## config.mk

```make
export PLATFORM = ihp-sg13g2
export DESIGN_NAME = bitonic_merge_sched
export DESIGN_NICKNAME = d
export VERILOG_FILES = /design/src/rtl/bitonic_merge_sched.sv
export SDC_FILE = /design/constraint.sdc
export NUM_CORES = 1
export LEC_CHECK = 0
export BUFFER_PORTS_ARGS = -buffer_cell sg13g2_buf_2
export CORE_AREA = 24 24 501 504
export CTS_CLUSTER_SIZE = 8
export DETAILED_ROUTE_END_ITERATION = 10
export DIE_AREA = 0 0 525 528
export PLACE_DENSITY = 0.41
export SLEW_MARGIN = 20
export SYNTH_ARGS = -nofsm -noshare
export SYNTH_HDL_FRONTEND = slang
export SYNTH_SLANG_ARGS = --single-unit
export TNS_END_PERCENT = 1
```

## constraint.sdc

```tcl
create_clock -name i_clk -period 1.9 [get_ports i_clk]
set_input_delay 0.19 -clock i_clk [delete_from_list [all_inputs] [get_ports i_clk]]
set_output_delay 0.19 -clock i_clk [all_outputs]
set_load 0.005 [all_outputs]
```

## src/rtl/bitonic_merge_sched.sv

```systemverilog
// bitonic_merge_sched
//   Sequencer for a single bitonic merger. Two sorted bundle streams (s0, s1)
//   are interleaved into the merger's first input, smallest head key first,
//   then the end-of-job protocol (last, one idle cycle, drain) is generated
//   and completion is flagged on o_done.
//
// Ports
//   i_clk, i_rst_n          clock, asynchronous active-low reset
//   i_start                 arm a new job (honoured only when idle)
//   i_s0_* / o_s0_ready     stream 0 head bundle: valid, data, last, pop
//   i_s1_* / o_s1_ready     stream 1 head bundle: valid, data, last, pop
//   i_out_afull             downstream almost full, blocks new issues
//   o_m_valid/bundle/last   registered feed to the merger (i_valid, i_bundle_0, i_last)
//   o_busy                  job in progress
//   o_done                  one-cycle job-complete pulse
//   o_state                 current FSM state, for observation only
//
// Handshake: a stream bundle is consumed in any cycle where its valid and
// ready are both high. Ready is combinational, never asserted for both
// streams at once, and never asserted without the matching valid. The
// consumed bundle is presented on o_m_bundle with o_m_valid one cycle later.

module bitonic_merge_sched #(
  parameter int DATA_WIDTH   = 32,
  parameter int KEY_WIDTH    = 32,
  parameter int BUNDLE_WIDTH = 16,
  parameter int ISSUE_GAP    = 1
) (
  input  logic                               i_clk,
  input  logic                               i_rst_n,
  input  logic                               i_start,
  input  logic                               i_s0_valid,
  input  logic [DATA_WIDTH*BUNDLE_WIDTH-1:0] i_s0_bundle,
  input  logic                               i_s0_last,
  output logic                               o_s0_ready,
  input  logic                               i_s1_valid,
  input  logic [DATA_WIDTH*BUNDLE_WIDTH-1:0] i_s1_bundle,
  input  logic                               i_s1_last,
  output logic                               o_s1_ready,
  input  logic                               i_out_afull,
  output logic                               o_m_valid,
  output logic [DATA_WIDTH*BUNDLE_WIDTH-1:0] o_m_bundle,
  output logic                               o_m_last,
  output logic                               o_busy,
  output logic                               o_done,
  output logic [2:0]                         o_state
);

  localparam int BW        = DATA_WIDTH * BUNDLE_WIDTH;
  localparam int STAGE_NUM = $clog2(BUNDLE_WIDTH) + 1;
  localparam int PW        = (ISSUE_GAP > 1) ? $clog2(ISSUE_GAP) : 1;
  // o_done fires STAGE_NUM+2 cycles after the last-issue (GAP) cycle; DRAIN
  // is entered one cycle after GAP, so the drain count ends at STAGE_NUM+1.
  localparam int DONE_AT   = STAGE_NUM + 1;
  localparam int DW        = $clog2(DONE_AT + 1);

  localparam logic [PW-1:0] PACE_LOAD  = PW'(ISSUE_GAP - 1);
  localparam logic [DW-1:0] DRAIN_LAST = DW'(DONE_AT);

  localparam logic [2:0] S_IDLE  = 3'd0;
  localparam logic [2:0] S_MERGE = 3'd1;
  localparam logic [2:0] S_TAIL0 = 3'd2;  // s1 exhausted, draining s0
  localparam logic [2:0] S_TAIL1 = 3'd3;  // s0 exhausted, draining s1
  localparam logic [2:0] S_GAP   = 3'd4;
  localparam logic [2:0] S_DRAIN = 3'd5;

  logic [2:0]    state, state_nx;
  logic [PW-1:0] pace_cnt;
  logic [DW-1:0] drain_cnt;
  logic          issue_ok;
  logic          s0_rdy, s1_rdy, pop, final_pop, done;
  logic [BW-1:0] pop_bundle;
  logic          m_valid, m_last;
  logic [BW-1:0] m_bundle;

  assign issue_ok = ~i_out_afull && (pace_cnt == '0);
  assign done     = (state == S_DRAIN) && (drain_cnt == DRAIN_LAST);

  always_comb begin
    s0_rdy   = 1'b0;
    s1_rdy   = 1'b0;
    state_nx = state;
    case (state)
      S_IDLE: begin
        if (i_start) state_nx = S_MERGE;
      end
      S_MERGE: begin
        if (i_s0_valid && i_s1_valid && issue_ok) begin
          // Ties go to s0.
          if (i_s0_bundle[KEY_WIDTH-1:0] <= i_s1_bundle[KEY_WIDTH-1:0]) begin
            s0_rdy = 1'b1;
            if (i_s0_last) state_nx = S_TAIL1;
          end else begin
            s1_rdy = 1'b1;
            if (i_s1_last) state_nx = S_TAIL0;
          end
        end
      end
      S_TAIL0: begin
        if (i_s0_valid && issue_ok) begin
          s0_rdy = 1'b1;
          if (i_s0_last) state_nx = S_GAP;
        end
      end
      S_TAIL1: begin
        if (i_s1_valid && issue_ok) begin
          s1_rdy = 1'b1;
          if (i_s1_last) state_nx = S_GAP;
        end
      end
      S_GAP: begin
        state_nx = S_DRAIN;
      end
      S_DRAIN: begin
        if (done) state_nx = S_IDLE;
      end
      default: begin
        state_nx = S_IDLE;
      end
    endcase
  end

  assign pop        = s0_rdy | s1_rdy;
  assign pop_bundle = s0_rdy ? i_s0_bundle : i_s1_bundle;
  // Only a tail pop of a last bundle moves to GAP, so this marks the final issue.
  assign final_pop  = pop && (state_nx == S_GAP);

  always_ff @(posedge i_clk or negedge i_rst_n) begin
    if (!i_rst_n) begin
      state     <= S_IDLE;
      pace_cnt  <= '0;
      drain_cnt <= '0;
      m_valid   <= 1'b0;
      m_bundle  <= '0;
      m_last    <= 1'b0;
    end else begin
      state <= state_nx;
      if (pop)                 pace_cnt <= PACE_LOAD;
      else if (pace_cnt != '0) pace_cnt <= pace_cnt - 1'b1;
      if (state == S_GAP)                drain_cnt <= '0;
      else if (state == S_DRAIN && !done) drain_cnt <= drain_cnt + 1'b1;
      m_valid <= pop;
      if (pop) m_bundle <= pop_bundle;
      m_last  <= final_pop;
    end
  end

  assign o_s0_ready = s0_rdy;
  assign o_s1_ready = s1_rdy;
  assign o_m_valid  = m_valid;
  assign o_m_bundle = m_bundle;
  assign o_m_last   = m_last;
  assign o_busy     = (state != S_IDLE);
  assign o_done     = done;
  assign o_state    = state;

endmodule

```

======== Word-level counts from Yosys, hierarchy flattened ========
Cells that the tools add are included.
storage, ports and cells
  register bits ........................... 521
  input port bits ......................... 1,032
  output and inout bits ................... 521
  logic and storage cells ................. 55
operators by class
  $add $sub $neg .......................... 2
  order comparisons ....................... 1
  eq/ne operators ......................... 7
  muxes and demuxes ....................... 24
  bitwise gates (word level) .............. 3
  reductions and logical operators ........ 12
operators with widths
  kind                                                 number
  two-way mux 512 bit                                  1
  two-way mux 3 bit                                    12
  <= comparator 32 bit                                 1
  case mux 3 bit (6 select lines)                      1
  equality test 3 bit, second input constant           4
  logical AND 1 bit                                    8
  two-way mux 1 bit                                    8
  equality test 3 x 2 -> 1 bit, second input constant  2
  case mux 1 bit (2 select lines)                      2
  adder 3 x 1 -> 3 bit, second input constant          1
  equality test 3 x 1 -> 1 bit, second input constant  1
  logical NOT 3 bit                                    1
  nonzero test 3 bit                                   1
  NOT 1 bit                                            2
  nonzero test 2 bit                                   1
  logical NOT 1 bit                                    1
  bitwise OR 1 bit                                     1
  subtractor 1 bit, second input constant              1

======== Longest topological paths before layout ========
Gate-level depths: netlist of the first run.
  depth after elaboration ................. 7
  gate-level depth with buffers ........... 14
  depth with buffers taken out ............ 9

======== Worst setup path after synthesis of the first run ========
No wires, ideal clock.
  path kind ............................... in2reg
  from .................................... input port i_s0_bundle[22]
  to ...................................... register m_bundle[199] (netlist: o_m_bundle[199])
  library setup time ...................... 122 ps
  arrival time ............................ 1,764 ps
  data required time ...................... 1,778 ps
  slack ................................... 15 ps
  cell stages on the path ................. 14
  buffers on the path ..................... 5
  cell sequence ........................... buf_4 -> xor2_1 -> nor4_2 -> nand4_1 -> nor4_2 -> nand2_2 -> and2_1 -> a21oi_2 -> buf_8 -> buf_16 -> buf_16 -> buf_16 -> mux2_1 -> mux2_1
on the way
  longest elaborated chain between the ends .. 5
  elaborated cells on any way between the ends .. 9
  those cells by class .................... order compare (1); mux (7); bitwise (1)
ends and longest elaborated chain
  element                                                         line      RTL
  start, declared                                                 33        input logic [DATA_WIDTH*BUNDLE_WIDTH-1:0] i_s0_bundle,
  <= comparator 32 bit *                                          90        if (i_s0_bundle[KEY_WIDTH-1:0] <= i_s1_bundle[KEY_WIDTH-1:0]) begin
  two-way mux 1 bit                                               90
  two-way mux 1 bit                                               88        if (i_s0_valid && i_s1_valid && issue_ok) begin
  case mux 1 bit (2 select lines)                                 83        case (state)
  two-way mux 512 bit / bitwise OR 1 bit (equally long branches)  124, 123
  end signal, assigned                                            143       if (pop) m_bundle <= pop_bundle;
  end, declared                                                   74        logic [BW-1:0] m_bundle;
Every way passes the cells marked *; elsewhere a longest branch is shown, timed or not.
A chain may end at the register's enable or synchronous reset.

======== Worst setup path after layout of the first run ========
  from .................................... input port i_s0_bundle[17]
  to ...................................... register state[1] (netlist: o_state[1])
on the way
  longest elaborated chain between the ends .. 4
ends and longest elaborated chain
  element                          line  RTL
  <= comparator 32 bit             90
  two-way mux 3 bit                90
  two-way mux 3 bit                88
  case mux 3 bit (6 select lines)  83
  net state_nx[1]                  67    logic [2:0] state, state_nx;
  end signal, assigned             137   state <= state_nx;
  end, declared                    67
The timed path passes the listed nets, and every way through them passes these cells.

==> reports/metrics.cfg, run 1 <==
[worst_setup_path]
critPathMaxFanout = 3
slowest_stage = nor4_2
cp_top_family = buffers and inverters
end_kind = flop
crit_path_max_incr_delay_ns = 0.20
rr_startpoint = o_state[2]
cp_num_buf_inv = 17
r2r_cells = 16
worstSetupStartpointType = primary input
crit_type = in -> reg
rrSetupSlack_ns = 0.19
worstPathRequired_ns = 2.14
arrival_ns = 2.44
worstReg2RegEnd = o_m_bundle[488]
path_common_cell = buf_1
path_depth = 26

[floorplanning]
tap_cells = 0
initial_core_util = 0.221
io_pins = 1553
placeableCoreArea_mm2 = 0.227
num_rows = 126
die_area_mm2 = 0.277
die_height_um = 528
fp.dieW_um = 525

[sta]
maxSlewHeadroom = 0.887
hold_viol_final = 0
fin_crit_ns = 2.20
fmax_ghz = 0.454
drv_fanout = 1
slew_viol_final = 0
final.setup.worst_slack_ns = -0.304
worstMarginPinSlew_ns = 0.282
clock_skew_ns = 0.0123
rsz0062_at_grt = yes
finalCritPeriodShare = 1.16
finalSetupViolCount = 95

[drt]
ant_nets = 0
wl_per_cell_um = 55.0
wl_um = 256000
drt_iter0_markers = 1285
remaining_drc_errors = 0
vias = 26620
first_pass_iters = 4
drt-vias-per-instance = 5.72

[placed_design]
dp.cells = 3711
place_area_mm2 = 0.0655
dp_hpwl_um = 218000
gp_congestion = 0.682
port_buffers = 1552

[logic_synthesis]
synth_cells = 1869
ys_types = 32
synth_fp_nets = 2901
ys_seq_area_frac = 0.509
yosysWarnings = 1
synth_area_per_cell_um2 = 26.8
syn-cell-area_mm2 = 0.0501
synth-seq-cells = 520

[outcome]
status = finished with violations
violations = max-fanout violations, negative setup slack

[cells_and_area]
drive_gt1_frac = 0.412
final_common_cell = buf_2
final_cell_count_no_fill = 4652
postLayoutCellArea_mm2 = 0.0846
fillers = 13933
final_cell_mix = buf_2, mux2_1, dlygate4sd3_1
final_util = 0.373
nets = 5670
syn_to_final_growth_pct = 69.0

[global_route]
grt_pass1_vias = 29833
use_metal3 = 0.220
gr-total-overflow = 0
use_metal4 = 0.00402
grt_max_degree = 17
antenna_found_initial = 5
grt_pass1_wl_um = 325000
grtUsagemetal2 = 0.232
busiest_layer = Metal2
grt_usage = 0.114

[min_path]
min_from = i_s1_bundle[420]
min_to = o_m_bundle[420]
hold_depth = 3
hp-class = in -> reg

[power]
power-per-cell-area_mw_per_mm2 = 666
ir_drop_mv = 11.7
p_leak_uw = 9.79

[clock_tree]
clk_pin_slew_worst_paths_ns = 0.03
clockRootBuffer = buf_16
clk_latency_ns = 0.37
numClockSinks = 520
cts_tree = done
clock_path_buffers = 3
htreeDepth = 4
cts_inserted_buffers = 82

[run]
drv_cap = 0

[worst max path at each step]
stage | start | slack [ns] | endpoint
2_1_floorplan | i_s0_bundle[22] | 0.01 | o_m_bundle[199]
3_3_place_gp | i_s0_bundle[17] | -0.49 | o_m_bundle[206]
3_5_place_dp | i_s1_bundle[13] | -0.90 | o_m_bundle[490]
4_1_cts | i_s0_bundle[30] | -0.15 | o_s0_ready
5_1_grt | i_s0_bundle[23] | -0.32 | o_state[1]
6_report | i_s0_bundle[17] | -0.30 | o_state[1]
[power breakdown]
group / switching [uW] / internal [uW]
Sequential: 3230 / 22400
Combinational: 7800 / 11600
Clock: 3920 / 7410
[worst register-to-register path, delay by kind of cell (launching register included)]
kind	cells	stage delay, ns
and+or+nand+nor	4	0.38
buffers and inverters	9	0.71
muxes	2	0.26
AOI/OAI and AO/OA	1	0.07
DFF	1	0.17
[stage by stage]
stage	TNS [ns]	hold slack, ns	setup WS, ns	power [uW]
after floorplan	0	0.287	0.0146	33100
after global placement	-214.84	0.338	-0.490	43700
after detailed placement	-221.60	0.336	-0.896	43500
after CTS	-15.58	-0.00413	-0.152	56300
after global routing	-6.82	0.000305	-0.323	58700
final	-2.43	0.122	-0.304	56400
[per-layer routing]
metal   part of all wire  routed length [um]  vias to the layer above
Metal1                 -                   -                    12775
Metal3              0.53              137000                      491
Metal2              0.44              114000                    13340
Metal4             0.020                5120                       14
Metal5            0.0018                 472                        -
[synth_stat cells]
cell,instances,share of area
a21o_1,6,0.0015
a21oi_1,11,0.0020
a21oi_2,2,0.00058
a221oi_1,5,0.0014
a22oi_1,5,0.0011
and2_1,8,0.0014
and3_1,2,0.00051
and4_1,1,0.00029
buf_1,9,0.0013
buf_16,52,0.047
buf_2,2,0.00036
buf_4,4,0.0012
buf_8,66,0.031
dfrbpq_1,520,0.51
inv_1,18,0.0020
mux2_1,1025,0.37
nand2_1,11,0.0016
nand2_2,2,0.00043
nand2b_1,33,0.0060
nand3_1,5,0.00091
nand3b_1,4,0.0010
nand4_1,6,0.0013
nor2_1,9,0.0013
nor2b_1,12,0.0022
nor3_1,5,0.00091
nor4_1,1,0.00022
nor4_2,5,0.0022
o21ai_1,10,0.0018
or2_1,3,0.00054
or3_1,3,0.00076
xnor2_1,4,0.0012
xor2_1,20,0.0058
[state kept, by name (all words and copies together) (netlist names)]
name        flops
o_m_bundle    512
drain_cnt       3
o_state         3
o_m_last        1
o_m_valid       1
[cells by family after synthesis]
kind of cell / synth area share
buf+inv: 0.0830
xor+xnor: 0.00696
flops: 0.509
simple gates: 0.0216
compound gates: 0.00844
mux: 0.371
[timing repair]
action,4_1_cts,5_1_grt
cloned,0,0
endpoints found under the setup margin,79,516
setup buffers,24,2
hold endpoints to repair,495,52
gates resized for setup,71,75
hold buffers,767,52
pin swaps,11,9
[layout make-up]
type	instances	area (um^2)	area share
multi-input combinational	1198	20500	0.242
sequential	520	25500	0.301
clock buffer	97	4400	0.0520
inverter	18	123	0.00146
timing repair buffer	2818	34100	0.403
antenna	1	5.44	0.0000643
(Power assumes the default switching activity.)
==> inputs of run 2 (changes only) <==
- PLACE_DENSITY: 0.41 -> 0.52
==> run 2 against run 1 <==
The flow still finishes with violations (max-fanout violations, negative setup slack); via count up 1.3%; routed wire length increased by 1.3%; sequential share of layout area is 0.86 points higher; highest routed layer unchanged.
==> reports/metrics.cfg, run 2 (synthesis results as in run 1) <==
[outcome]
status = finished with violations
violations = max-fanout violations, negative setup slack

[placed_design]
port_buffers = 1552  ; unchanged
post-place-ws_ns = -0.788  ; +0.107 ns
gp_congestion = 0.717  ; +5.1%
dp_hpwl_um = 215000  ; -1.3%

[power]
pwr-share-comb = 0.353  ; +0.008
p_leak_uw = 9.96  ; +1.8%
power.share.clock = 0.200  ; about the same
p_int_uw = 41300  ; -0.34%
ir_drop_mv = 8.51  ; -27%
power-per-cell-area_mw_per_mm2 = 685  ; +2.8%
switching_share = 0.267  ; +0.00225
sequentialPowerShare = 0.447  ; -0.007
power_switching_uw = 15100  ; +0.82%

[global_route]
gr-total-overflow = 0  ; unchanged
grt_max_degree = 17  ; unchanged
grt_pass1_wl_um = 316000  ; -2.7%
antenna_found_initial = 14  ; +9
grt_pass1_vias = 28109  ; -5.8%
grt_usage = 0.111  ; -0.00282

[cells_and_area]
nets = 5536  ; -2.4%
fillers = 13672  ; -1.9%
final_cell_mix = buf_2, mux2_1, dlygate4sd3_1
drive_gt1_frac = 0.420  ; +0.00800
final_common_cell = buf_2
final_util = 0.362  ; -0.0103
largest_register_ffs = 512  ; unchanged
syn_to_final_growth_pct = 64.3

[sta]
fmax_ghz = 0.499  ; +10%
final.setup.worst_slack_ns = -0.103  ; +0.201 ns
clock_skew_ns = 0.00889  ; -0.00343 ns
fin_crit_ns = 2.00  ; -0.201 ns
rsz0062_at_grt = yes
finalSetupViolCount = 289  ; +200%
hold_viol_final = 0  ; unchanged
slew_viol_final = 0  ; unchanged
drv_fanout = 1  ; unchanged
finalCritPeriodShare = 1.05  ; -0.106
worstMarginPinSlew_ns = 0.288  ; +0.00548 ns
maxSlewHeadroom = 0.885  ; -0.00219

[drt]
drt-vias-per-instance = 5.96  ; +4.1%
wl_per_cell_um = 57.3  ; +4.2%
vias = 26954  ; +1.3%
first_pass_iters = 5  ; +1
remaining_drc_errors = 0  ; unchanged
ant_nets = 0  ; unchanged
drt_iter0_markers = 1878  ; +46%
wl_um = 259000  ; +1.3%

[worst_setup_path]
worstSetupStartpointType = primary input
crit_type = in -> reg
cp_top_family = buffers and inverters
end_kind = flop
path_common_cell = buf_1
arrival_ns = 2.23  ; -0.21 ns
worstPathRequired_ns = 2.12  ; -0.02 ns
critPathMaxFanout = 7  ; +4
path_cells = buf_8, xor2_1, nor4_2, buf_1, buf_1, nand2_1, a21oi_1, a22oi_1, nand4_1, buf_1, a21oi_2, buf_8, buf_16, buf_16, buf_2, buf_2, mux2_1, mux2_1
cp_num_buf_inv = 9  ; -8
slowest_stage = nand4_1
crit_path_max_incr_delay_ns = 0.24  ; +0.04 ns

[clock_tree]
htreeDepth = 4  ; unchanged
cts_inserted_buffers = 82  ; unchanged
clk_latency_ns = 0.35  ; -0.02 ns
clockRootBuffer = buf_16
cts_tree = done
clk_pin_slew_worst_paths_ns = 0.03  ; about the same
numClockSinks = 520  ; unchanged
clock_path_buffers = 3  ; unchanged

[floorplanning]
die_height_um = 528  ; unchanged
die_area_mm2 = 0.277  ; unchanged
placeableCoreArea_mm2 = 0.227  ; unchanged
num_rows = 126  ; unchanged
fp.dieW_um = 525  ; unchanged
initial_core_util = 0.221  ; unchanged
io_pins = 1553  ; unchanged
tap_cells = 0  ; unchanged

[min_path]
hp-class = in -> reg

[run]
drv_cap = 0  ; unchanged

run 2: changes by cell type in the layout (fill, tap and decap cells not counted), moves of 3 or more:
cell and change:
buf_2 -13, buf_16 -3, dlygate4sd3_1 -144, buf_1 +26, buf_8 +7, buf_4 -7, antennanp +6
run 2: worst min-delay path: cells and delay by family:
family | cells | cell delay [ns]
muxes | 1 | 0.10
buffers and inverters | 2 | 0.14
run 2: final cells by class:
class                      instances  area (um^2)  share of cell area
clock buffer                      97         4400              0.0535
sequential                       520        25500               0.310
antenna                            7         38.1            0.000463
inverter                          18          123             0.00150
timing repair buffer            2684        31800               0.386
multi-input combinational       1198        20500               0.249
run 2: through the flow:
stage	TNS [ns]	total power (uW)	cells	area, um^2	hold slack, ns
4_1_cts	-12.23	55800	4345	78900	0.000362
6_report	-7.88	56400	4524	82300	0.121
5_1_grt	-32.98	58500	4524	82300	-0.0217
3_3_place_gp	-226.35	43600	3724	65600	0.328
2_1_floorplan	0	33100	1869	50100	0.287
3_5_place_dp	-243.93	43600	3729	65700	0.340
run 2: worst paths after layout:
path | end | slack [ns] | from | cells after the start
worst min register to register | drain_cnt[2] | 0.34 | drain_cnt[2] | 2
worst max-delay path | o_m_bundle[212] | -0.10 | i_s0_bundle[24] | 18
worst min-delay path | o_m_bundle[13] | 0.12 | i_s0_bundle[13] | 3
max in group asynchronous | o_m_bundle[381] | 0.60 | i_rst_n | 5
worst max register to register | o_m_bundle[212] | 0.22 | o_state[2] | 13
min in group asynchronous | o_m_bundle[321] | 0.50 | i_rst_n | 2
run 2: power groups by stage:
stage,Combinational [uW],Clock [uW],Sequential (uW)
6_report,19900,11300,25200
3_5_place_dp,18400,0,25200
5_1_grt,21100,11800,25600
2_1_floorplan,9120,0,24000
4_1_cts,19300,11300,25100
3_3_place_gp,18400,0,25200
run 2: repair_timing:
action	in CTS	in global routing
hold endpoints to repair	481	167
hold buffers	508	167
resized for setup	51	64
endpoints found under the setup margin	211	502
pin swaps	13	11
setup buffers	11	5
run 2: per-layer routing:
| metal | part of all wire | wire length [um] | global-route usage |
|---|---|---|---|
| Metal3 | 0.51 | 131000 | 0.207 |
| Metal2 | 0.45 | 118000 | 0.235 |
| Metal5 | 0.0028 | 726 | 0.000366 |
| Metal4 | 0.036 | 9330 | 0.00467 |
==> inputs of run 3 (changes only) <==
- PLACE_DENSITY: 0.52 -> 0.5
- clock period: 1.9 -> 2.41 ns (I/O delays scaled with it)
==> run 3 against run 2 <==
The flow finishes with violations (max-fanout violations); cell count shrank 7.7%; clock skew increased by 0.0019 ns; first-iteration DRC count decreased by 32%; worst hold slack got worse by 0.025 ns; routed wire length decreased by 5.0%; critical path type is now in -> out; largest power group unchanged.
==> reports/metrics.cfg, run 3 (synthesis results as in run 1) <==
[sta]
drv_fanout = 1  ; unchanged
fin_crit_ns = 2.29
maxSlewHeadroom = 0.892  ; +0.00717
finalCritPeriodShare = 0.950
clock_skew_ns = 0.0108  ; +0.00190 ns
fmax_ghz = 0.437
hold_viol_final = 0  ; unchanged
finalSetupViolCount = 0  ; -100%
final.setup.worst_slack_ns = 0.121  ; +0.224 ns
rsz0062_at_grt = yes
slew_viol_final = 0  ; unchanged
worstMarginPinSlew_ns = 0.270  ; -0.0180 ns

[cells_and_area]
final_cell_mix = buf_2, mux2_1, dfrbpq_1
drive_gt1_frac = 0.440  ; +0.0202
final_util = 0.337  ; -0.0251
syn_to_final_growth_pct = 52.9
largest_register_ffs = 512  ; unchanged
nets = 5192  ; -6.2%
postLayoutCellArea_mm2 = 0.0766  ; -6.9%
final_common_cell = buf_2
final_cell_count_no_fill = 4175  ; -7.7%

[floorplanning]
placeableCoreArea_mm2 = 0.227  ; unchanged
die_height_um = 528  ; unchanged
fp.dieW_um = 525  ; unchanged
io_pins = 1553  ; unchanged
initial_core_util = 0.221  ; unchanged
num_rows = 126  ; unchanged
die_area_mm2 = 0.277  ; unchanged
tap_cells = 0  ; unchanged

[min_path]
hold_depth = 2  ; -1
hp-class = in -> reg

[clock_tree]
clk_latency_ns = 0.35  ; about the same
clockRootBuffer = buf_16
clock_path_buffers = 3  ; unchanged
clk_pin_slew_worst_paths_ns = 0.03  ; about the same
htreeDepth = 4  ; unchanged
numClockSinks = 520  ; unchanged
cts_inserted_buffers = 82  ; unchanged
cts_tree = done

[placed_design]
gp_congestion = 0.724  ; +1.0%
port_buffers = 1552  ; unchanged
place_area_mm2 = 0.0645  ; -1.7%
dp.cells = 3611  ; -3.2%
dp_hpwl_um = 215000  ; -0.23%
post-place-ws_ns = -0.216  ; +0.572 ns

[power]
p_leak_uw = 10.2  ; +1.9%
ir_drop_mv = 7.41  ; -13%
power-per-cell-area_mw_per_mm2 = 569  ; -17%

[drt]
wl_metal3_um = 129000  ; -1.7%
drt-vias-per-instance = 5.96  ; about the same
wl_per_cell_um = 59.0  ; +2.9%
drt_iter0_markers = 1281  ; -32%
drt-metal2-wl_um = 111000  ; -5.8%
wl_metal4_um = 5980  ; -36%
first_pass_iters = 5  ; unchanged
vias = 24876  ; -7.7%
ant_nets = 0  ; unchanged
remaining_drc_errors = 0  ; unchanged
wl_um = 246000  ; -5.0%

[worst_setup_path]
arrival_ns = 2.05  ; -0.18 ns
worstPathRequired_ns = 2.17  ; +0.05 ns
critPathMaxFanout = 8  ; +1
end_kind = output pin
r2r_cells = 12  ; -1
worstSetupStartpointType = primary input
crit_type = in -> out

[global_route]
use_metal4 = 0.00325  ; -0.00142
busiest_layer = Metal2
grt_max_degree = 17  ; unchanged
grt_pass1_wl_um = 311000  ; -1.4%
grtUsagemetal2 = 0.231  ; -0.00353
grt_usage = 0.110  ; -0.00138
gr-total-overflow = 0  ; unchanged
grt_pass1_vias = 27509  ; -2.1%
use_metal3 = 0.206  ; -0.000615
antenna_found_initial = 16  ; +2

[outcome]
status = finished with violations
violations = max-fanout violations

[run]
drv_cap = 0  ; unchanged

run 3: layer usage:
metal	part of all wire	vias up
Metal2	0.45	12413
Metal4	0.024	20
Metal3	0.52	613
Metal5	0.00054	-
Metal1	-	11830
run 3: final timing paths:
check	start	end	slack, ns
max	i_s0_bundle[6]	o_s1_ready	0.12
min	i_s0_bundle[430]	o_m_bundle[430]	0.1
max reg2reg	o_state[2]	o_m_bundle[464]	0.52
min reg2reg	drain_cnt[2]	drain_cnt[2]	0.36
max in group asynchronous	i_rst_n	o_m_bundle[252]	1.33
min in group asynchronous	i_rst_n	o_m_bundle[353]	0.40
run 3: cell type report:
class / instances / area (um^2)
antenna: 2 / 10.9
clock buffer: 97 / 4400
fill: 14256 / 150000
inverter: 18 / 98.0
multi-input combinational: 1198 / 20500
sequential: 520 / 25500
timing repair buffer: 2340 / 26100
run 3: report_power, final:
| group | switching (uW) | internal [uW] |
|---|---|---|
| logic | 6250 | 8580 |
| registers | 2260 | 17600 |
| clock network | 3010 | 5840 |
run 3: repair_timing:
item                       CTS  global route
setup buffers                0             0
hold buffers               465             0
gates resized for setup      0             4
setup endpoints to repair    0             2
hold endpoints to repair   465             0
run 3: worst max-delay path, cell delays in order:
cell and delay (ns):
dlygate4sd3_1 0.38, buf_2 0.10, nand2b_1 0.05, nor2_1 0.04, o21ai_1 0.12, and2_1 0.12, a21o_1 0.10, nand4_1 0.18
a21oi_2 0.17, buf_8 0.14, buf_4 0.13, buf_4 0.14, inv_1 0.04, buf_2 0.07
run 3: through the flow:
step | hold slack [ns] | total power, uW | TNS (ns)
2_1_floorplan | 0.314 | 26100 | 0
3_3_place_gp | 0.345 | 34300 | -12.76
3_5_place_dp | 0.353 | 34200 | -7.99
4_1_cts | 0.000671 | 43700 | 0
5_1_grt | 0.00809 | 45300 | -0.0835
6_report | 0.0953 | 43600 | 0
